===== config.mk =====
export PLATFORM = ihp-sg13g2
export DESIGN_NAME = pe_drain
export DESIGN_NICKNAME = d
export VERILOG_FILES = /design/src/rtl/pe_drain.sv
export SDC_FILE = /design/constraint.sdc
export NUM_CORES = 1
export LEC_CHECK = 0
export BUFFER_PORTS_ARGS = -buffer_cell sg13g2_buf_4
export CORE_MARGIN = 20
export CORE_UTILIZATION = 35
export CTS_BUF_LIST = sg13g2_buf_8
export CTS_CLUSTER_SIZE = 5
export DETAILED_ROUTE_END_ITERATION = 7
export PLACE_DENSITY = 0.5
export SLEW_MARGIN = 20
export SYNTH_ARGS = -nofsm -noshare
export SYNTH_HDL_FRONTEND = slang
export SYNTH_SLANG_ARGS = --single-unit
export TNS_END_PERCENT = 5

===== constraint.sdc =====
create_clock -name clk -period 10.25 [get_ports clk]
set_clock_uncertainty 0.15 [all_clocks]
set_input_delay 0.5125 -clock clk [delete_from_list [all_inputs] [get_ports clk]]
set_output_delay 0.5125 -clock clk [all_outputs]
set_load 0.05 [all_outputs]

===== src/rtl/pe_drain.sv =====
// Drain stage below the PE array bottom row: deskews per-column accumulators into a row,
// converts each lane to Q(INT_BW.FRA_BW) with saturation, buffers rows in a show-ahead FIFO.
// Optional macro PE_DRAIN_RND_EN selects round-half-up instead of truncation toward -inf.
module pe_drain #(
    parameter int COLS   = 4,
    parameter int INT_BW = 5,
    parameter int FRA_BW = 10,
    parameter int MUL_BW = 16,
    parameter int ACC_BW = 32,
    parameter int DEPTH  = 4
) (
    input  logic                          clk,
    input  logic                          rst,
    input  logic                          clr_i,
    input  logic [COLS-1:0]               col_vld_i,
    input  logic [COLS*ACC_BW-1:0]        o_i,
    output logic                          out_vld_o,
    input  logic                          out_rdy_i,
    output logic [COLS*MUL_BW-1:0]        out_data_o,
    output logic [$clog2(DEPTH+1)-1:0]    cnt_o,
    output logic                          ovf_o,
    output logic                          err_o,
    output logic                          sat_o
);

    localparam int CW = $clog2(DEPTH+1);
    localparam int PW = $clog2(DEPTH);
    localparam int RW = COLS*MUL_BW;
    localparam int MB = INT_BW + FRA_BW;
    localparam logic [CW-1:0] FULL_CNT = CW'(DEPTH);
    localparam logic signed [ACC_BW:0] SAT_MAX = {{(ACC_BW+1-MB){1'b0}}, {MB{1'b1}}};
    localparam logic signed [ACC_BW:0] SAT_MIN = {{(ACC_BW+1-MB){1'b1}}, {MB{1'b0}}};
`ifdef PE_DRAIN_RND_EN
    localparam logic signed [ACC_BW:0] RND = {{(ACC_BW+1-FRA_BW){1'b0}}, 1'b1, {(FRA_BW-1){1'b0}}};
`endif

    logic [COLS-1:0]   cap_q, cap_d;
    logic [ACC_BW-1:0] lane_q [COLS];
    logic [ACC_BW-1:0] lane_d [COLS];
    logic [RW-1:0]     mem_q  [DEPTH];
    logic [RW-1:0]     mem_d  [DEPTH];
    logic [PW-1:0]     wr_q, wr_d, rd_q, rd_d;
    logic [CW-1:0]     cnt_q, cnt_d;
    logic              vld_q, vld_d;
    logic [RW-1:0]     head_q, head_d;
    logic              ovf_q, ovf_d, err_q, err_d, sat_q, sat_d;

    logic [RW-1:0]     row_conv;
    logic [COLS-1:0]   lane_sat;
    logic              row_done, pop, push_ok;

    // Per-lane fixed-point conversion of the captured accumulator.
    for (genvar c = 0; c < COLS; c++) begin : g_lane
        logic signed [ACC_BW:0] ext;
        logic signed [ACC_BW:0] shf;
        logic [MUL_BW-1:0]      q;
        logic                   s;
        always_comb begin
            ext = {lane_q[c][ACC_BW-1], lane_q[c]};
`ifdef PE_DRAIN_RND_EN
            ext = ext + RND;
`endif
            shf = ext >>> FRA_BW;
            s   = 1'b0;
            q   = shf[MUL_BW-1:0];
            if (shf > SAT_MAX) begin
                q = SAT_MAX[MUL_BW-1:0];
                s = 1'b1;
            end else if (shf < SAT_MIN) begin
                q = SAT_MIN[MUL_BW-1:0];
                s = 1'b1;
            end
        end
        assign row_conv[c*MUL_BW +: MUL_BW] = q;
        assign lane_sat[c] = s;
    end

    assign row_done = &cap_q;
    assign pop      = vld_q & out_rdy_i;
    assign push_ok  = row_done & ((cnt_q != FULL_CNT) | pop);

    always_comb begin
        cap_d  = row_done ? '0 : cap_q;
        lane_d = lane_q;
        mem_d  = mem_q;
        wr_d   = wr_q;
        rd_d   = rd_q;
        cnt_d  = cnt_q;
        ovf_d  = ovf_q;
        err_d  = err_q;
        sat_d  = sat_q;

        // A strobe on the completing edge starts the next row rather than erroring.
        for (int c = 0; c < COLS; c++) begin
            if (col_vld_i[c]) begin
                if (!cap_q[c] || row_done) begin
                    lane_d[c] = o_i[c*ACC_BW +: ACC_BW];
                    cap_d[c]  = 1'b1;
                end else begin
                    err_d = 1'b1;
                end
            end
        end

        if (pop)
            rd_d = rd_q + 1'b1;
        if (row_done) begin
            if (|lane_sat)
                sat_d = 1'b1;
            if (push_ok) begin
                mem_d[wr_q] = row_conv;
                wr_d        = wr_q + 1'b1;
            end else begin
                ovf_d = 1'b1;
            end
        end

        case ({push_ok, pop})
            2'b10:   cnt_d = cnt_q + 1'b1;
            2'b01:   cnt_d = cnt_q - 1'b1;
            default: cnt_d = cnt_q;
        endcase

        // Registered head: next entry comes from the array, or from the row being written
        // when it lands in the slot the read pointer moves to.
        vld_d = (cnt_d != '0);
        if (!vld_d)
            head_d = '0;
        else if (push_ok && (rd_d == wr_q))
            head_d = row_conv;
        else
            head_d = mem_q[rd_d];

        if (clr_i) begin
            cap_d  = '0;
            for (int c = 0; c < COLS; c++)
                lane_d[c] = '0;
            wr_d   = '0;
            rd_d   = '0;
            cnt_d  = '0;
            vld_d  = 1'b0;
            head_d = '0;
            ovf_d  = 1'b0;
            err_d  = 1'b0;
            sat_d  = 1'b0;
        end
    end

    always_ff @(posedge clk or posedge rst) begin
        if (rst) begin
            cap_q  <= '0;
            for (int c = 0; c < COLS; c++)
                lane_q[c] <= '0;
            for (int i = 0; i < DEPTH; i++)
                mem_q[i] <= '0;
            wr_q   <= '0;
            rd_q   <= '0;
            cnt_q  <= '0;
            vld_q  <= 1'b0;
            head_q <= '0;
            ovf_q  <= 1'b0;
            err_q  <= 1'b0;
            sat_q  <= 1'b0;
        end else begin
            cap_q  <= cap_d;
            lane_q <= lane_d;
            mem_q  <= mem_d;
            wr_q   <= wr_d;
            rd_q   <= rd_d;
            cnt_q  <= cnt_d;
            vld_q  <= vld_d;
            head_q <= head_d;
            ovf_q  <= ovf_d;
            err_q  <= err_d;
            sat_q  <= sat_d;
        end
    end

    assign out_vld_o  = vld_q;
    assign out_data_o = head_q;
    assign cnt_o      = cnt_q;
    assign ovf_o      = ovf_q;
    assign err_o      = err_q;
    assign sat_o      = sat_q;

endmodule


===== ihp-sg13g2_excerpts/config.mk =====
# Excerpt of ihp-sg13g2/config.mk
# The design's config.mk overrides what is set with ?=.
export DONT_USE_CELLS += \
sg13g2_lgcp_1 \
sg13g2_sighold \
sg13g2_slgcp_1 \
sg13g2_dfrbp_2
export IO_PLACER_V ?= Metal2
export IO_PLACER_H ?= Metal3
export MIN_ROUTING_LAYER    ?= Metal2
export MAX_ROUTING_LAYER    ?= Metal5

===== ihp-sg13g2_excerpts/tech.lef =====
# Excerpt of ihp-sg13g2/lef/sg13g2_tech.lef
LAYER Metal2
  TYPE ROUTING ;
  DIRECTION VERTICAL ;
  PITCH 0.48 ;
  WIDTH 0.20 ;
END Metal2
LAYER Metal3
  TYPE ROUTING ;
  DIRECTION HORIZONTAL ;
  PITCH 0.42 ;
  WIDTH 0.20 ;
END Metal3
LAYER Metal4
  TYPE ROUTING ;
  DIRECTION VERTICAL ;
  PITCH 0.48 ;
  WIDTH 0.20 ;
END Metal4
LAYER Metal5
  TYPE ROUTING ;
  DIRECTION HORIZONTAL ;
  PITCH 0.42 ;
  WIDTH 0.20 ;
END Metal5
# Excerpt of ihp-sg13g2/lef/sg13g2_stdcell.lef
SITE CoreSite
  CLASS CORE ;
  SIZE 0.48 BY 3.78 ;
END CoreSite

===== ihp-sg13g2_excerpts/setRC.tcl =====
# Excerpt of ihp-sg13g2/setRC.tcl
# Resistance in kohm and capacitance in pF, per um of wire. Final timing uses extracted values instead.
set_layer_rc -layer Metal2 -resistance 2.53519E-03 -capacitance 1.69121E-04
set_layer_rc -layer Metal3 -resistance 1.54329E-03 -capacitance 1.82832E-04
set_layer_rc -layer Metal4 -resistance 6.31424E-04 -capacitance 1.66454E-04
set_layer_rc -layer Metal5 -resistance 6.84051E-04 -capacitance 8.57431E-05
set_wire_rc -signal -resistance 2.07259E-03 -capacitance 1.73072E-04
set_wire_rc -clock -resistance 2.48603E-03 -capacitance 1.44812E-04

===== ihp-sg13g2_excerpts/cells.lib =====
/* An excerpt, not the whole library; the values are those that the flow read. It holds, for a
   selection of cell families, the type with the most instances after synthesis (run 1). Some cells
   of the worst setup path after layout (run 1) are included. Some of that path's arcs have their
   delay table, in full. Other cells, attributes and tables are omitted. */
/* ihp-sg13g2/lib/sg13g2_stdcell_typ_1p20V_25C.lib */
library (sg13g2_stdcell_typ_1p20V_25C) {
  delay_model : table_lookup;
  capacitive_load_unit (1,pf);
  leakage_power_unit : "1pW";
  time_unit : "1ns";
  voltage_unit : "1V";
  nom_temperature : 25;
  nom_voltage : 1.2;
  operating_conditions (sg13g2_stdcell_typ_1p20V_25C) {
    process : 1;
    temperature : 25;
    voltage : 1.2;
  }
  lu_table_template (TIMING_DELAY_7x7ds1) {
    variable_1 : input_net_transition;
    variable_2 : total_output_net_capacitance;
  }
  cell (sg13g2_and3_1) {
    area : 12.7008;
    pin (X) {
      direction : "output";
      function : "(A*B*C)";
      timing () {
        related_pin : "A";
        timing_sense : positive_unate;
        timing_type : combinational;
        cell_rise (TIMING_DELAY_7x7ds1) {
          index_1 ("0.0186, 0.0966, 0.174, 0.3294, 0.6408, 1.263, 2.5074");
          index_2 ("0.001, 0.0234, 0.039, 0.0648, 0.108, 0.18, 0.3");
          values ( \
            "0.0899004, 0.165508, 0.209471, 0.281288, 0.400776, 0.599982, 0.93139", \
            "0.1217, 0.197818, 0.242069, 0.313883, 0.43344, 0.632438, 0.963896", \
            "0.144849, 0.222502, 0.266775, 0.338806, 0.458543, 0.657591, 0.989024", \
            "0.178454, 0.258423, 0.302779, 0.374426, 0.494357, 0.693771, 1.02473", \
            "0.226037, 0.313478, 0.357944, 0.429448, 0.548757, 0.747438, 1.07902", \
            "0.290366, 0.391842, 0.437284, 0.509197, 0.628273, 0.826591, 1.15729", \
            "0.379862, 0.503933, 0.553789, 0.627627, 0.746553, 0.945485, 1.27672" \
          );
        }
      }
    }
    pin (A) {
      direction : "input";
      capacitance : 0.00253572;
    }
    pin (B) {
      direction : "input";
      capacitance : 0.00251441;
    }
    pin (C) {
      direction : "input";
      capacitance : 0.00252248;
    }
  }
  cell (sg13g2_buf_1) {
    area : 7.2576;
    pin (X) {
      direction : "output";
      function : "A";
      timing () {
        related_pin : "A";
        timing_sense : positive_unate;
        timing_type : combinational;
        cell_rise (TIMING_DELAY_7x7ds1) {
          index_1 ("0.0186, 0.0966, 0.174, 0.3294, 0.6408, 1.263, 2.5074");
          index_2 ("0.001, 0.0234, 0.039, 0.0648, 0.108, 0.18, 0.3");
          values ( \
            "0.0497009, 0.115315, 0.158891, 0.230819, 0.350969, 0.551218, 0.884669", \
            "0.0829743, 0.149228, 0.192875, 0.26469, 0.385024, 0.585176, 0.91895", \
            "0.103788, 0.170779, 0.214343, 0.286279, 0.406452, 0.606907, 0.940268", \
            "0.132908, 0.202704, 0.246186, 0.317797, 0.437829, 0.63809, 0.971759", \
            "0.172056, 0.249008, 0.292117, 0.363637, 0.483223, 0.683356, 1.01661", \
            "0.224761, 0.315172, 0.358203, 0.429152, 0.5489, 0.747993, 1.08054", \
            "0.295565, 0.406667, 0.45348, 0.525325, 0.64542, 0.845755, 1.1786" \
          );
        }
      }
    }
    pin (A) {
      direction : "input";
      capacitance : 0.00226339;
    }
  }
  cell (sg13g2_dfrbpq_1) {
    area : 48.9888;
    cell_leakage_power : 510.516;
    pin (Q) {
      direction : "output";
      function : "IQ";
    }
    pin (CLK) {
      direction : "input";
      capacitance : 0.00276968;
    }
    pin (D) {
      direction : "input";
      capacitance : 0.00141962;
    }
    pin (RESET_B) {
      direction : "input";
      capacitance : 0.00508666;
    }
    ff (IQ,IQN) {
      clear : "RESET_B'";
      clocked_on : "CLK";
      next_state : "D";
    }
  }
  cell (sg13g2_nand2_1) {
    area : 7.2576;
    cell_leakage_power : 81.2456;
    pin (Y) {
      direction : "output";
      function : "!(A*B)";
    }
    pin (A) {
      direction : "input";
      capacitance : 0.00288593;
    }
    pin (B) {
      direction : "input";
      capacitance : 0.00297812;
    }
  }
  cell (sg13g2_nand4_1) {
    area : 10.8864;
    pin (Y) {
      direction : "output";
      function : "!(A*B*C*D)";
      timing () {
        related_pin : "B";
        timing_sense : negative_unate;
        timing_type : combinational;
        cell_fall (TIMING_DELAY_7x7ds1) {
          index_1 ("0.0186, 0.0966, 0.174, 0.3294, 0.6408, 1.263, 2.5074");
          index_2 ("0.001, 0.0234, 0.039, 0.0648, 0.108, 0.18, 0.3");
          values ( \
            "0.0712232, 0.249198, 0.371532, 0.573904, 0.912287, 1.4768, 2.41725", \
            "0.0971045, 0.281225, 0.404159, 0.607289, 0.945852, 1.51009, 2.45048", \
            "0.115536, 0.311595, 0.435433, 0.638403, 0.97753, 1.54208, 2.48256", \
            "0.142168, 0.366828, 0.495835, 0.701153, 1.0408, 1.60588, 2.54714", \
            "0.179651, 0.458491, 0.602686, 0.821321, 1.16821, 1.73442, 2.67545", \
            "0.235331, 0.597597, 0.774187, 1.02576, 1.4034, 1.98936, 2.93715", \
            "0.322433, 0.80121, 1.02814, 1.34115, 1.78887, 2.44142, 3.4374" \
          );
        }
      }
    }
    pin (A) {
      direction : "input";
      capacitance : 0.00287103;
    }
    pin (B) {
      direction : "input";
      capacitance : 0.00301034;
    }
    pin (C) {
      direction : "input";
      capacitance : 0.00302907;
    }
    pin (D) {
      direction : "input";
      capacitance : 0.00299934;
    }
  }
  cell (sg13g2_o21ai_1) {
    area : 9.072;
    cell_leakage_power : 126.64;
    pin (Y) {
      direction : "output";
      function : "!((A1+A2)*B1)";
    }
    pin (A1) {
      direction : "input";
      capacitance : 0.00337155;
    }
    pin (A2) {
      direction : "input";
      capacitance : 0.0033406;
    }
    pin (B1) {
      direction : "input";
      capacitance : 0.00320963;
    }
  }
}

; ---- The excerpt's cells in the synthesized netlist (run 1)
[synth_cells_by_type]
columns = cell_type, n, area_um2
row1 = dfrbpq_1, 423, 20722.3
row2 = o21ai_1, 326, 2957.5
row3 = nand2_1, 308, 2235.3
row4 = buf_1, 84, 609.6
row5 = nand4_1, 7, 76.2
row6 = and3_1, 1, 12.7
row7 = types not in the excerpt (28), 892, 9091.5
row8 = total, 2041, 35705.2

; ---- Cell delays on the worst setup path of the routed design (run 1)
; With extracted wires. A load is pins plus wire; the timer also models wire resistance, so a delay can differ from the table's value at that load.
[layout_path_start]
path_kind = register -> register
launch_clk_at_ns = 0.3732
[layout_arcs]
columns = cell_type, pins, edge_in_out, wire_delay_in_ns, in_slew_ns, load_cap_pF, arc_delay_ns
row1 = dfrbpq_1, CLK->Q, rise->rise, 0.0000, 0.0276, 0.0192, 0.2136
row2 = nand4_1, B->Y, rise->fall, 0.0004, 0.0857, 0.0387, 0.3969
row3 = nor2_2, A->Y, fall->rise, 0.0006, 0.4395, 0.0311, 0.2482
row4 = and3_1, A->X, rise->rise, 0.0004, 0.1928, 0.0543, 0.3126
row5 = buf_1, A->X, rise->rise, 0.0004, 0.2285, 0.0427, 0.2350
row6 = buf_1, A->X, rise->rise, 0.0004, 0.1795, 0.0490, 0.2420
row7 = buf_1, A->X, rise->rise, 0.0016, 0.2048, 0.0543, 0.2625
row8 = buf_1, A->X, rise->rise, 0.0012, 0.2257, 0.0648, 0.2958
row9 = mux2_1, S->X, rise->fall, 0.0012, 0.2679, 0.0037, 0.2197
row10 = nor2_1, B->Y, fall->rise, 0.0000, 0.0381, 0.0056, 0.0692
[layout_path_end]
arrival_ns = 2.8750
required_ns = 10.3403
setup_slack_ns = 7.4654

==> results of run 1 <==
==> kinds of logic after synthesis <==
family | count (synthesis) | share of synthesized area
AO/OA/AOI/OAI | 614 | 0.169
AND/OR/NAND/NOR | 546 | 0.120
flip-flops | 423 | 0.580
buffers and inverters | 372 | 0.0881
multiplexers | 78 | 0.0396
XOR/XNOR | 8 | 0.00325
==> cell type report <==
| cell class | count | area share |
|---|---|---|
| Clock buffer | 113 | 0.0659 |
| Clock inverter | 1 | 0.000180 |
| Inverter | 158 | 0.0213 |
| Timing Repair Buffer | 429 | 0.107 |
| Multi-Input combinational cell | 1246 | 0.293 |
| Sequential cell | 423 | 0.513 |
==> flip-flops by register name, indices dropped and copies added, names as in the netlist <==
signal / flops
cap_q: 4
err_o: 1
mem_q: 256
out_data_o: 64
wr_q: 2
out_vld_o: 1
g_lane.ext: 88
ovf_o: 1
sat_o: 1
cnt_o: 3
rd_q: 2
==> per-layer routing <==
metal	routed length (um)	GRT usage	vias to the layer above
Metal1	-	-	7777
Metal2	34100	0.155	6673
Metal3	33600	0.126	108
Metal4	627	0.000361	2
Metal5	1	0	-
==> power by group <==
group	total [mW]	switching [mW]	internal [mW]
registers	2.47	0.0467	2.42
logic	0.555	0.340	0.215
clock network	1.29	0.480	0.805
==> synth_stat cells <==
cell and n:
sg13g2_dfrbpq_1 423, sg13g2_o21ai_1 326, sg13g2_nand2_1 308, sg13g2_inv_1 158, sg13g2_a22oi_1 155, sg13g2_nor2_1 119, sg13g2_a21oi_1 86, sg13g2_buf_1 84
sg13g2_buf_2 80, sg13g2_mux2_1 78, sg13g2_nor2b_1 64, sg13g2_a21o_1 46, sg13g2_buf_4 35, sg13g2_nor2_2 17, sg13g2_buf_8 11, sg13g2_nand4_1 7
sg13g2_nor4_1 5, sg13g2_xnor2_1 5, sg13g2_buf_16 4, sg13g2_nand2b_1 4, sg13g2_nand3_1 4, sg13g2_or2_1 4, sg13g2_nand3b_1 3, sg13g2_xor2_1 3
sg13g2_and4_1 2, sg13g2_nor3_2 2, sg13g2_a21oi_2 1, sg13g2_and3_1 1, sg13g2_and3_2 1, sg13g2_nand2_2 1, sg13g2_nor2b_2 1, sg13g2_nor3_1 1
sg13g2_or3_1 1, sg13g2_or4_1 1
==> metrics by stage <==
stage / utilization / cell area [um^2]
global placement: 0.377 / 37700
detailed placement: 0.377 / 37700
floorplan: - / 35700
CTS: 0.404 / 40400
global route: 0.404 / 40400
finish: 0.404 / 40400
==> critical path, stage by stage (launching register included) <==
cell	delay, ps
sg13g2_dfrbpq_1	210
sg13g2_nand4_1	400
sg13g2_nor2_2	250
sg13g2_and3_1	310
sg13g2_buf_1	230
sg13g2_buf_1	240
sg13g2_buf_1	260
sg13g2_buf_1	300
sg13g2_mux2_1	220
sg13g2_nor2_1	70
==> path summary, 6_finish.rpt <==
check                           start                 to  slack (ps)  depth (start not counted)
setup / recovery             cap_q[1]     out_data_o[39]        7470                          9
hold / removal             mem_q[144]         mem_q[144]         130                          2
setup reg to reg             cap_q[1]     out_data_o[39]        7470                          9
hold reg to reg            mem_q[144]         mem_q[144]         130                          2
max in group asynchronous         rst  g_lane[0].ext[21]        8050                          9
min in group asynchronous         rst     out_data_o[40]         450                          3
==> impl_metrics.xml, run 1 <==
<?xml version="1.0" encoding="UTF-8"?>
<metrics>
  <group name="logic_synthesis">
    <metric name="netlist_area" unit="um^2">35700</metric>
    <metric name="synthCells" unit="">2041</metric>
    <metric name="synth_top_area_cell" unit="">sg13g2_dfrbpq_1</metric>
    <metric name="synth.net_count" unit="">2177</metric>
    <metric name="synth-warning-count" unit="">1</metric>
    <metric name="synth_top_area_frac" unit="">0.580</metric>
    <metric name="ys_seq_area_frac" unit="">0.580</metric>
    <metric name="syn_area_per_cell" unit="um^2">17.5</metric>
    <metric name="synth.area.top_cells" unit="">sg13g2_dfrbpq_1, sg13g2_o21ai_1, sg13g2_nand2_1</metric>
    <metric name="synth.distinct_cells" unit="">34</metric>
    <metric name="postSynthRegisterBits" unit="">423</metric>
  </group>
  <group name="critical_path">
    <metric name="crit_path_launch_type" unit="">register</metric>
    <metric name="worstPathRequired" unit="ps">10340</metric>
    <metric name="crit_fanout" unit="">8</metric>
    <metric name="timing.critical_path.to_type" unit="">register</metric>
    <metric name="worst-setup-path-type" unit="">reg -&gt; reg</metric>
    <metric name="worstPathArrival" unit="ps">2870</metric>
  </group>
  <group name="floorplanning">
    <metric name="row_count" unit="">83</metric>
    <metric name="die_w" unit="um">359</metric>
    <metric name="io-pin-count" unit="">207</metric>
    <metric name="floorplan.tapcells" unit="">0</metric>
    <metric name="die_h" unit="um">359</metric>
    <metric name="core-area" unit="um^2">100000</metric>
    <metric name="die_area" unit="um^2">129000</metric>
    <metric name="starting_density_of_the_core" unit="">0.357</metric>
  </group>
  <group name="placed_design">
    <metric name="port_buffers" unit="">166</metric>
    <metric name="post-dp-hpwl" unit="um">51900</metric>
    <metric name="post-place-cells" unit="">2256</metric>
    <metric name="detailedPlace.worstSlack" unit="ps">7300</metric>
    <metric name="gp_congestion" unit="">0.494</metric>
  </group>
  <group name="routing">
    <metric name="detail_route.iter0.violations" unit="">483</metric>
    <metric name="via_count" unit="">14600</metric>
    <metric name="via_density_per_instance" unit="">6.14</metric>
    <metric name="wire_per_inst" unit="um">28.9</metric>
    <metric name="totalWireLength" unit="um">68400</metric>
    <metric name="count_of_nets_left_with_antenna_violations_after_detail_routing" unit="">0</metric>
    <metric name="first_pass_iteration_count_of_the_detailed_router" unit="">4</metric>
    <metric name="remaining_drc_errors" unit="">0</metric>
  </group>
  <group name="sta">
    <metric name="fanout_violations" unit="">1</metric>
    <metric name="fin_tns_setup" unit="ps">0</metric>
    <metric name="max_slew.worst_pin.slew" unit="ps">625</metric>
    <metric name="finalMaxSlewViolations" unit="">0</metric>
    <metric name="portion_of_the_clock_cycle_consumed_by_the_worst_path_in_the_final_layout" unit="">0.272</metric>
    <metric name="grt_setup_unrepaired" unit="">no</metric>
    <metric name="worst_slew_margin_rel" unit="">0.751</metric>
    <metric name="fin_hold_ws" unit="ps">130</metric>
    <metric name="finalSetupViolations" unit="">0</metric>
    <metric name="setup_ws" unit="ps">7470</metric>
    <metric name="fmax" unit="GHz">0.359</metric>
    <metric name="hold_viol" unit="">0</metric>
    <metric name="finalWorstPathRequiredPeriod" unit="ps">2780</metric>
  </group>
  <group name="final_layout">
    <metric name="most-common-layout-cells" unit="">sg13g2_dfrbpq_1, sg13g2_o21ai_1, sg13g2_nand2_1</metric>
    <metric name="synthToLayoutAreaGrowth" unit="%">13.2</metric>
    <metric name="nFillCells" unit="">6178</metric>
    <metric name="seqCellArea" unit="um^2">20700</metric>
    <metric name="antennaDiodeCount" unit="">0</metric>
    <metric name="layout-drive-gt1-share" unit="">0.128</metric>
    <metric name="mostFrequentLayoutCell" unit="">sg13g2_dfrbpq_1</metric>
    <metric name="final-instance-count-excl-fill" unit="">2370</metric>
    <metric name="multiInputGateArea" unit="um^2">11800</metric>
    <metric name="num-nets-final" unit="">2496</metric>
  </group>
  <group name="global_routing">
    <metric name="grt_antenna_before_repair" unit="">0</metric>
    <metric name="grt_max_degree" unit="">17</metric>
    <metric name="globalRouteOverflowTotal" unit="">0</metric>
    <metric name="grt_pass1_wl" unit="um">106000</metric>
    <metric name="grt_pass1_vias" unit="">15600</metric>
    <metric name="grt.total_usage" unit="">0.0696</metric>
  </group>
  <group name="status">
    <metric name="status" unit="">finished with violations</metric>
    <metric name="violations" unit="">max-fanout violations</metric>
  </group>
  <group name="power">
    <metric name="power_per_standard_cell_area" unit="nW/um^2">107</metric>
    <metric name="worst_ir_drop_vdd" unit="mV">2.20</metric>
    <metric name="static_power_due_to_leakage" unit="nW">3960</metric>
    <metric name="sum_of_internal_switching_and_leakage_power" unit="mW">4.31</metric>
  </group>
  <group name="job">
    <metric name="cap_violations" unit="">0</metric>
  </group>
  <group name="clock_network">
    <metric name="cts.root.buffer_cell" unit="">sg13g2_buf_8</metric>
    <metric name="h-tree-depth" unit="">4</metric>
    <metric name="postCtsSetupRepairBufs" unit="">0</metric>
    <metric name="worst_setup_hold_path_clk_slew" unit="ps">30</metric>
    <metric name="cts_sink_count" unit="">423</metric>
    <metric name="worstSkewPairLatency" unit="ps">380</metric>
    <metric name="cts_repair_resize_count" unit="">0</metric>
    <metric name="cts_hold_repair.buffers" unit="">0</metric>
    <metric name="clock_tree_from_tritoncts" unit="">built</metric>
    <metric name="clk_path_buf_depth" unit="">3</metric>
    <metric name="cts_inserted_buffers" unit="">102</metric>
  </group>
  <group name="hold_path">
    <metric name="worstHoldPathType" unit="">reg -&gt; reg</metric>
  </group>
</metrics>
Power figures use the tool's default switching activity.
==> run 2, diff against run 1 <==
--- a/config.mk
+++ b/config.mk
@@ -5,13 +5,14 @@
 export SDC_FILE = /design/constraint.sdc
 export NUM_CORES = 1
 export LEC_CHECK = 0
+export ABC_AREA = 1
 export BUFFER_PORTS_ARGS = -buffer_cell sg13g2_buf_4
 export CORE_MARGIN = 20
 export CORE_UTILIZATION = 35
 export CTS_BUF_LIST = sg13g2_buf_8
 export CTS_CLUSTER_SIZE = 5
 export DETAILED_ROUTE_END_ITERATION = 7
-export PLACE_DENSITY = 0.5
+export PLACE_DENSITY = 0.51
 export SLEW_MARGIN = 20
 export SYNTH_ARGS = -nofsm -noshare
 export SYNTH_HDL_FRONTEND = slang
==> constraint.sdc (replaced) <==
create_clock -name clk -period 2.36 [get_ports clk]
set_clock_uncertainty 0.15 [all_clocks]
set_input_delay 0.118 -clock clk [delete_from_list [all_inputs] [get_ports clk]]
set_output_delay 0.118 -clock clk [all_outputs]
set_load 0.05 [all_outputs]
==> impl_metrics.xml, run 2 <==
<?xml version="1.0" encoding="UTF-8"?>
<metrics>
  <group name="status">
    <metric name="status" unit="">finished with violations</metric>
    <metric name="violations" unit="">max-fanout violations</metric>
  </group>
  <group name="critical_path">
    <metric name="crit_path_launch_type" unit="">register</metric>
    <metric name="worstPathArrival" unit="ps">2190</metric>
    <metric name="timing.critical_path.to_type" unit="">register</metric>
    <metric name="worst-setup-path-type" unit="">reg -&gt; reg</metric>
    <metric name="crit_fanout" unit="">8</metric>
    <metric name="worstPathRequired" unit="ps">2460</metric>
  </group>
  <group name="floorplanning">
    <metric name="starting_density_of_the_core" unit="">0.354</metric>
    <metric name="core-area" unit="um^2">114000</metric>
    <metric name="io-pin-count" unit="">207</metric>
    <metric name="row_count" unit="">89</metric>
    <metric name="die_area" unit="um^2">145000</metric>
    <metric name="die_h" unit="um">380</metric>
    <metric name="floorplan.tapcells" unit="">0</metric>
    <metric name="die_w" unit="um">380</metric>
  </group>
  <group name="routing">
    <metric name="first_pass_iteration_count_of_the_detailed_router" unit="">5</metric>
    <metric name="via_density_per_instance" unit="">5.70</metric>
    <metric name="count_of_nets_left_with_antenna_violations_after_detail_routing" unit="">0</metric>
    <metric name="detail_route.iter0.violations" unit="">655</metric>
    <metric name="wire_per_inst" unit="um">26.7</metric>
    <metric name="remaining_drc_errors" unit="">0</metric>
    <metric name="totalWireLength" unit="um">81500</metric>
    <metric name="via_count" unit="">17400</metric>
  </group>
  <group name="logic_synthesis">
    <metric name="post-synth-top-count-cell" unit="">sg13g2_nand2_1</metric>
    <metric name="synthCells" unit="">2507</metric>
    <metric name="synth-warning-count" unit="">1</metric>
    <metric name="synth_top_area_frac" unit="">0.511</metric>
    <metric name="synth.area.top_cells" unit="">sg13g2_dfrbpq_1, sg13g2_nand2_1, sg13g2_nand3_1</metric>
    <metric name="synth_commonest_cells" unit="">sg13g2_nand2_1, sg13g2_dfrbpq_1, sg13g2_nand3_1, sg13g2_inv_1, sg13g2_o21ai_1</metric>
    <metric name="netlist_area" unit="um^2">40500</metric>
    <metric name="synth_top_flop_cell" unit="">sg13g2_dfrbpq_1</metric>
    <metric name="postSynthRegisterBits" unit="">423</metric>
    <metric name="synth_top_area_cell" unit="">sg13g2_dfrbpq_1</metric>
    <metric name="synth.distinct_cells" unit="">26</metric>
    <metric name="synth.net_count" unit="">2643</metric>
    <metric name="syn_area_per_cell" unit="um^2">16.2</metric>
    <metric name="ys_seq_area_frac" unit="">0.511</metric>
  </group>
  <group name="clock_network">
    <metric name="worstSkewPairLatency" unit="ps">380</metric>
    <metric name="clk_path_buf_depth" unit="">3</metric>
    <metric name="clock_tree_from_tritoncts" unit="">built</metric>
    <metric name="cts_inserted_buffers" unit="">102</metric>
    <metric name="h-tree-depth" unit="">4</metric>
    <metric name="cts_sink_count" unit="">423</metric>
    <metric name="postCtsSetupRepairBufs" unit="">0</metric>
    <metric name="worst_setup_hold_path_clk_slew" unit="ps">30</metric>
    <metric name="cts_hold_repair.buffers" unit="">116</metric>
    <metric name="cts.root.buffer_cell" unit="">sg13g2_buf_8</metric>
    <metric name="cts_repair_resize_count" unit="">0</metric>
  </group>
  <group name="sta">
    <metric name="portion_of_the_clock_cycle_consumed_by_the_worst_path_in_the_final_layout" unit="">0.886</metric>
    <metric name="fmax" unit="GHz">0.478</metric>
    <metric name="fin_tns_setup" unit="ps">0</metric>
    <metric name="fin_hold_ws" unit="ps">122</metric>
    <metric name="fanout_violations" unit="">1</metric>
    <metric name="hold_viol" unit="">0</metric>
    <metric name="finalMaxSlewViolations" unit="">0</metric>
    <metric name="grt_setup_unrepaired" unit="">no</metric>
    <metric name="finalWorstPathRequiredPeriod" unit="ps">2090</metric>
    <metric name="max_slew.worst_pin.slew" unit="ps">366</metric>
    <metric name="finalSetupViolations" unit="">0</metric>
    <metric name="worst_slew_margin_rel" unit="">0.854</metric>
  </group>
  <group name="hold_path">
    <metric name="worstHoldPathType" unit="">in -&gt; reg</metric>
  </group>
  <group name="placed_design">
    <metric name="gp_congestion" unit="">0.485</metric>
    <metric name="port_buffers" unit="">166</metric>
    <metric name="detailed_place.area" unit="um^2">41900</metric>
    <metric name="post-dp-hpwl" unit="um">61200</metric>
  </group>
  <group name="final_layout">
    <metric name="nFillCells" unit="">7154</metric>
    <metric name="multiInputGateArea" unit="um^2">14800</metric>
    <metric name="num-nets-final" unit="">3182</metric>
    <metric name="max_flop_register" unit="">mem_q</metric>
    <metric name="final_design_area_no_fill" unit="um^2">46500</metric>
    <metric name="layout-drive-gt1-share" unit="">0.186</metric>
    <metric name="most-common-layout-cells" unit="">sg13g2_nand2_1, sg13g2_dfrbpq_1, sg13g2_buf_1</metric>
    <metric name="max_reg_flops" unit="">256</metric>
    <metric name="mostFrequentLayoutCell" unit="">sg13g2_nand2_1</metric>
    <metric name="synthToLayoutAreaGrowth" unit="%">14.8</metric>
    <metric name="seqCellArea" unit="um^2">20700</metric>
  </group>
  <group name="power">
    <metric name="sum_of_internal_switching_and_leakage_power" unit="mW">22.2</metric>
    <metric name="power_per_standard_cell_area" unit="nW/um^2">476</metric>
    <metric name="worst_ir_drop_vdd" unit="mV">13.3</metric>
    <metric name="static_power_due_to_leakage" unit="nW">4500</metric>
  </group>
  <group name="global_routing">
    <metric name="globalRouteOverflowTotal" unit="">0</metric>
    <metric name="grt_max_degree" unit="">17</metric>
    <metric name="grt_antenna_before_repair" unit="">0</metric>
    <metric name="grt_pass1_vias" unit="">18700</metric>
    <metric name="grt_pass1_wl" unit="um">127000</metric>
    <metric name="grt.total_usage" unit="">0.0739</metric>
  </group>
  <group name="job">
    <metric name="cap_violations" unit="">0</metric>
  </group>
</metrics>
==> run 2: changes by cell type in the layout (fill, tap and decap cells not counted), moves of 59 or more <==
cell,change
sg13g2_a22oi_1,-155
sg13g2_nor2b_2,+59
sg13g2_o21ai_1,-158
sg13g2_inv_1,+81
sg13g2_mux2_1,-78
sg13g2_nor2b_1,-59
sg13g2_nand2_1,+170
sg13g2_nand2_2,+68
sg13g2_dlygate4sd3_1,+116
sg13g2_nand2b_1,+122
sg13g2_nand3_1,+273
==> run 2: critical path, cell delays in order (launching register included) <==
cell,delay (ps)
sg13g2_dfrbpq_1,210
sg13g2_nand3_1,280
sg13g2_nand2_2,120
sg13g2_buf_1,200
sg13g2_buf_1,190
sg13g2_buf_1,180
sg13g2_buf_1,200
sg13g2_nand2b_1,90
sg13g2_nand3_1,50
sg13g2_nand2_1,80
sg13g2_nand2_1,50
sg13g2_nand2_1,70
sg13g2_nor2b_2,90
==> run 2: cell type report <==
cell class                      instances  share of cell area
Inverter                              244              0.0290
Timing Repair Buffer                  626               0.150
Multi-Input combinational cell       1649               0.318
Clock buffer                          113              0.0573
Sequential cell                       423               0.446
Antenna cell                            2            0.000234
Clock inverter                          1            0.000156
==> run 2: power by group <==
group | internal, mW | switching (mW)
registers | 10.9 | 0.296
clock network | 3.50 | 2.13
logic | 2.12 | 3.22
total | 16.5 | 5.64
==> run 2: stage by stage <==
stage	instances	setup WS [ps]	utilization
final	3058	270	0.407
after global routing	3056	53.7	0.407
after CTS	3056	206	0.407
after detailed placement	2826	220	0.367
after global placement	2826	227	0.367
after floorplan	2507	60.6	-
==> run 2: path summary, 6_finish.rpt <==
kind                       cells after the start           endpoint  slack (ps)       from
min reg2reg                                    2              sat_o         140      sat_o
min                                            3           cap_q[3]         120      clr_i
max reg2reg                                   12     out_data_o[28]         270  out_vld_o
max                                           12     out_data_o[28]         270  out_vld_o
max in group asynchronous                      7  g_lane[2].ext[15]        1050        rst
min in group asynchronous                      4         mem_q[115]         310        rst
==> run 2: routing by layer <==
| layer | track usage | part of all wire | wire length (um) |
|---|---|---|---|
| Metal2 | 0.181 | 0.54 | 43900 |
| Metal5 | 0 | 0.00016 | 13 |
| Metal3 | 0.119 | 0.44 | 36100 |
| Metal4 | 0.00172 | 0.019 | 1530 |
==> run 2: kinds of logic after synthesis <==
family / Yosys count / share of synthesized area
xor gates and xnor gates: 1 / 0.000358
and+or+nand+nor: 1295 / 0.279
AOI/OAI and AO/OA: 353 / 0.0858
DFF: 423 / 0.511
buffers and inverters: 435 / 0.123
==> run 3, diff against run 2 <==
--- a/config.mk
+++ b/config.mk
@@ -7,11 +7,12 @@
 export LEC_CHECK = 0
 export ABC_AREA = 1
 export BUFFER_PORTS_ARGS = -buffer_cell sg13g2_buf_4
-export CORE_MARGIN = 20
+export CORE_MARGIN = 22
 export CORE_UTILIZATION = 35
 export CTS_BUF_LIST = sg13g2_buf_8
 export CTS_CLUSTER_SIZE = 5
 export DETAILED_ROUTE_END_ITERATION = 7
+export GPL_ROUTABILITY_DRIVEN = 0
 export PLACE_DENSITY = 0.51
 export SLEW_MARGIN = 20
 export SYNTH_ARGS = -nofsm -noshare
==> constraint.sdc (replaced) <==
create_clock -name clk -period 2.36 [get_ports clk]
set_clock_uncertainty 0.15 [all_clocks]
set_input_delay 0.118 -clock clk [delete_from_list [all_inputs] [get_ports clk]]
set_output_delay 0.118 -clock clk [all_outputs]
set_load 0.1 [all_outputs]
==> impl_metrics.xml, run 3 (synthesis results as in run 2) <==
<?xml version="1.0" encoding="UTF-8"?>
<metrics>
  <group name="critical_path">
    <metric name="crit_path_launch_type" unit="">register</metric>
    <metric name="worstPathRequired" unit="ps">2470</metric>
    <metric name="worst-setup-path-type" unit="">reg -&gt; reg</metric>
    <metric name="timing.critical_path.to_type" unit="">register</metric>
    <metric name="r2r_slack" unit="ps">230</metric>
    <metric name="crit_fanout" unit="">8</metric>
    <metric name="worstPathArrival" unit="ps">2240</metric>
  </group>
  <group name="power">
    <metric name="power_per_standard_cell_area" unit="nW/um^2">496</metric>
    <metric name="part_of_the_power_in_combinational_logic" unit="">0.272</metric>
    <metric name="sum_of_internal_switching_and_leakage_power" unit="mW">23.1</metric>
    <metric name="clock_power_share" unit="">0.244</metric>
    <metric name="static_power_due_to_leakage" unit="nW">4510</metric>
    <metric name="switchingPower" unit="mW">6.51</metric>
    <metric name="worst_ir_drop_vdd" unit="mV">21.0</metric>
    <metric name="swShare" unit="">0.282</metric>
    <metric name="power.share.sequential" unit="">0.484</metric>
    <metric name="intPower" unit="mW">16.6</metric>
  </group>
  <group name="routing">
    <metric name="wl_metal3" unit="um">35600</metric>
    <metric name="via_density_per_instance" unit="">5.73</metric>
    <metric name="drt-metal2-wl" unit="um">44900</metric>
    <metric name="wire_length_on_metal4" unit="um">1310</metric>
    <metric name="totalWireLength" unit="um">81700</metric>
    <metric name="count_of_nets_left_with_antenna_violations_after_detail_routing" unit="">0</metric>
    <metric name="first_pass_iteration_count_of_the_detailed_router" unit="">4</metric>
    <metric name="wire_per_inst" unit="um">26.7</metric>
    <metric name="detail_route.iter0.violations" unit="">643</metric>
    <metric name="via_count" unit="">17500</metric>
    <metric name="remaining_drc_errors" unit="">0</metric>
  </group>
  <group name="final_layout">
    <metric name="num-nets-final" unit="">3184</metric>
    <metric name="most-common-layout-cells" unit="">sg13g2_nand2_1, sg13g2_dfrbpq_1, sg13g2_buf_1</metric>
    <metric name="synthToLayoutAreaGrowth" unit="%">15.0</metric>
    <metric name="mostFrequentLayoutCell" unit="">sg13g2_nand2_1</metric>
    <metric name="max_flop_register" unit="">mem_q</metric>
    <metric name="max_reg_flops" unit="">256</metric>
    <metric name="layout-drive-gt1-share" unit="">0.187</metric>
    <metric name="antennaDiodeCount" unit="">0</metric>
  </group>
  <group name="job">
    <metric name="cap_violations" unit="">0</metric>
  </group>
  <group name="placed_design">
    <metric name="port_buffers" unit="">166</metric>
    <metric name="post-dp-hpwl" unit="um">61700</metric>
  </group>
  <group name="sta">
    <metric name="finalWorstPathRequiredPeriod" unit="ps">2130</metric>
    <metric name="fin_hold_ws" unit="ps">115</metric>
    <metric name="fmax" unit="GHz">0.470</metric>
    <metric name="fin_tns_setup" unit="ps">0</metric>
    <metric name="finalSetupViolations" unit="">0</metric>
    <metric name="hold_viol" unit="">0</metric>
    <metric name="fanout_violations" unit="">1</metric>
    <metric name="portion_of_the_clock_cycle_consumed_by_the_worst_path_in_the_final_layout" unit="">0.902</metric>
    <metric name="finalMaxSlewViolations" unit="">0</metric>
    <metric name="worst_slew_margin_rel" unit="">0.866</metric>
    <metric name="grt_setup_unrepaired" unit="">no</metric>
    <metric name="max_slew.worst_pin.slew" unit="ps">335</metric>
  </group>
  <group name="status">
    <metric name="status" unit="">finished with violations</metric>
    <metric name="violations" unit="">max-fanout violations</metric>
  </group>
  <group name="floorplanning">
    <metric name="floorplan.tapcells" unit="">0</metric>
    <metric name="io-pin-count" unit="">207</metric>
    <metric name="die_area" unit="um^2">148000</metric>
    <metric name="row_count" unit="">89</metric>
    <metric name="core-area" unit="um^2">114000</metric>
    <metric name="die_h" unit="um">384</metric>
    <metric name="die_w" unit="um">384</metric>
    <metric name="starting_density_of_the_core" unit="">0.354</metric>
  </group>
  <group name="global_routing">
    <metric name="grt.total_usage" unit="">0.0729</metric>
    <metric name="grt_pass1_wl" unit="um">128000</metric>
    <metric name="globalRouteOverflowTotal" unit="">0</metric>
    <metric name="grt_antenna_before_repair" unit="">0</metric>
    <metric name="grt_max_degree" unit="">17</metric>
    <metric name="grt_pass1_vias" unit="">18900</metric>
  </group>
  <group name="clock_network">
    <metric name="cts_sink_count" unit="">423</metric>
    <metric name="h-tree-depth" unit="">4</metric>
    <metric name="clock_tree_from_tritoncts" unit="">built</metric>
    <metric name="postCtsSetupRepairBufs" unit="">0</metric>
    <metric name="cts.root.buffer_cell" unit="">sg13g2_buf_8</metric>
    <metric name="cts_repair_resize_count" unit="">0</metric>
    <metric name="worstSkewPairLatency" unit="ps">380</metric>
    <metric name="worst_setup_hold_path_clk_slew" unit="ps">30</metric>
    <metric name="cts_inserted_buffers" unit="">102</metric>
    <metric name="clk_path_buf_depth" unit="">3</metric>
  </group>
  <group name="hold_path">
    <metric name="worstHoldPathType" unit="">in -&gt; reg</metric>
  </group>
</metrics>
[run 3: changes by cell type in the layout (fill, tap and decap cells not counted), sizes merged]
cell,previous run,this run
dlygate4sd3,116,118
antennanp,2,0
[run 3: cell type report]
cell class              instances  area (um^2)
flip-flops and latches        423        20700
multi-input cells            1649        14800
inverters                     244         1350
repair buffers                628         7070
fillers                      7138        67700
clock buffers                 113         2670
clock inverters                 1         7.26
[run 3: routing by layer]
layer,share of wire,vias to the layer above,GRT usage
Metal3,0.44,185,0.115
Metal4,0.016,0,0.000456
Metal2,0.55,7955,0.182
Metal1,-,9391,-
Metal5,0,-,0
[run 3: repair_timing]
item | in CTS | in global routing
setup endpoints to repair | 0 | 0
hold buffers | 118 | 0
hold endpoints to repair | 105 | 0
[run 3: power by group through the flow]
stage / Combinational, mW / Sequential, mW / Clock [mW]
floorplan: 3.33 / 12.8 / 0
global placement: 6.20 / 11.3 / 0
detailed placement: 6.23 / 11.3 / 0
CTS: 6.37 / 11.2 / 5.72
global route: 6.85 / 11.3 / 6.04
finish: 6.28 / 11.2 / 5.63
[run 3: final timing paths]
kind	start	endpoint	cells after the start
hold / removal	clr_i	err_o	3
setup reg to reg	cap_q[1]	g_lane[0].ext[29]	11
setup / recovery	cap_q[1]	g_lane[0].ext[29]	11
max in group asynchronous	rst	g_lane[1].ext[17]	7
min in group asynchronous	rst	out_data_o[50]	3
hold reg to reg	g_lane[2].ext[23]	g_lane[2].ext[23]	2
[run 3: stage by stage]
stage | area [um^2] | worst slack, ps | util | cells
finish | 46600 | 232 | 0.408 | 3058
global route | 46600 | 47.8 | 0.408 | 3058
CTS | 46600 | 229 | 0.408 | 3058
detailed placement | 42000 | 279 | 0.367 | 2826
global placement | 42000 | 299 | 0.367 | 2826
floorplan | 40500 | 60.6 | - | 2507
[run 3: worst max-delay path, cell delays in order, from the launching register on]
cell and delay [ps]:
sg13g2_dfrbpq_1 200, sg13g2_nand2_1 80, sg13g2_nor2_2 160, sg13g2_inv_4 70, sg13g2_nand2_1 70, sg13g2_nand2_1 90
sg13g2_nor2_2 150, sg13g2_buf_2 160, sg13g2_nand2_1 60, sg13g2_dlygate4sd3_1 380, sg13g2_o21ai_1 40, sg13g2_dlygate4sd3_1 400
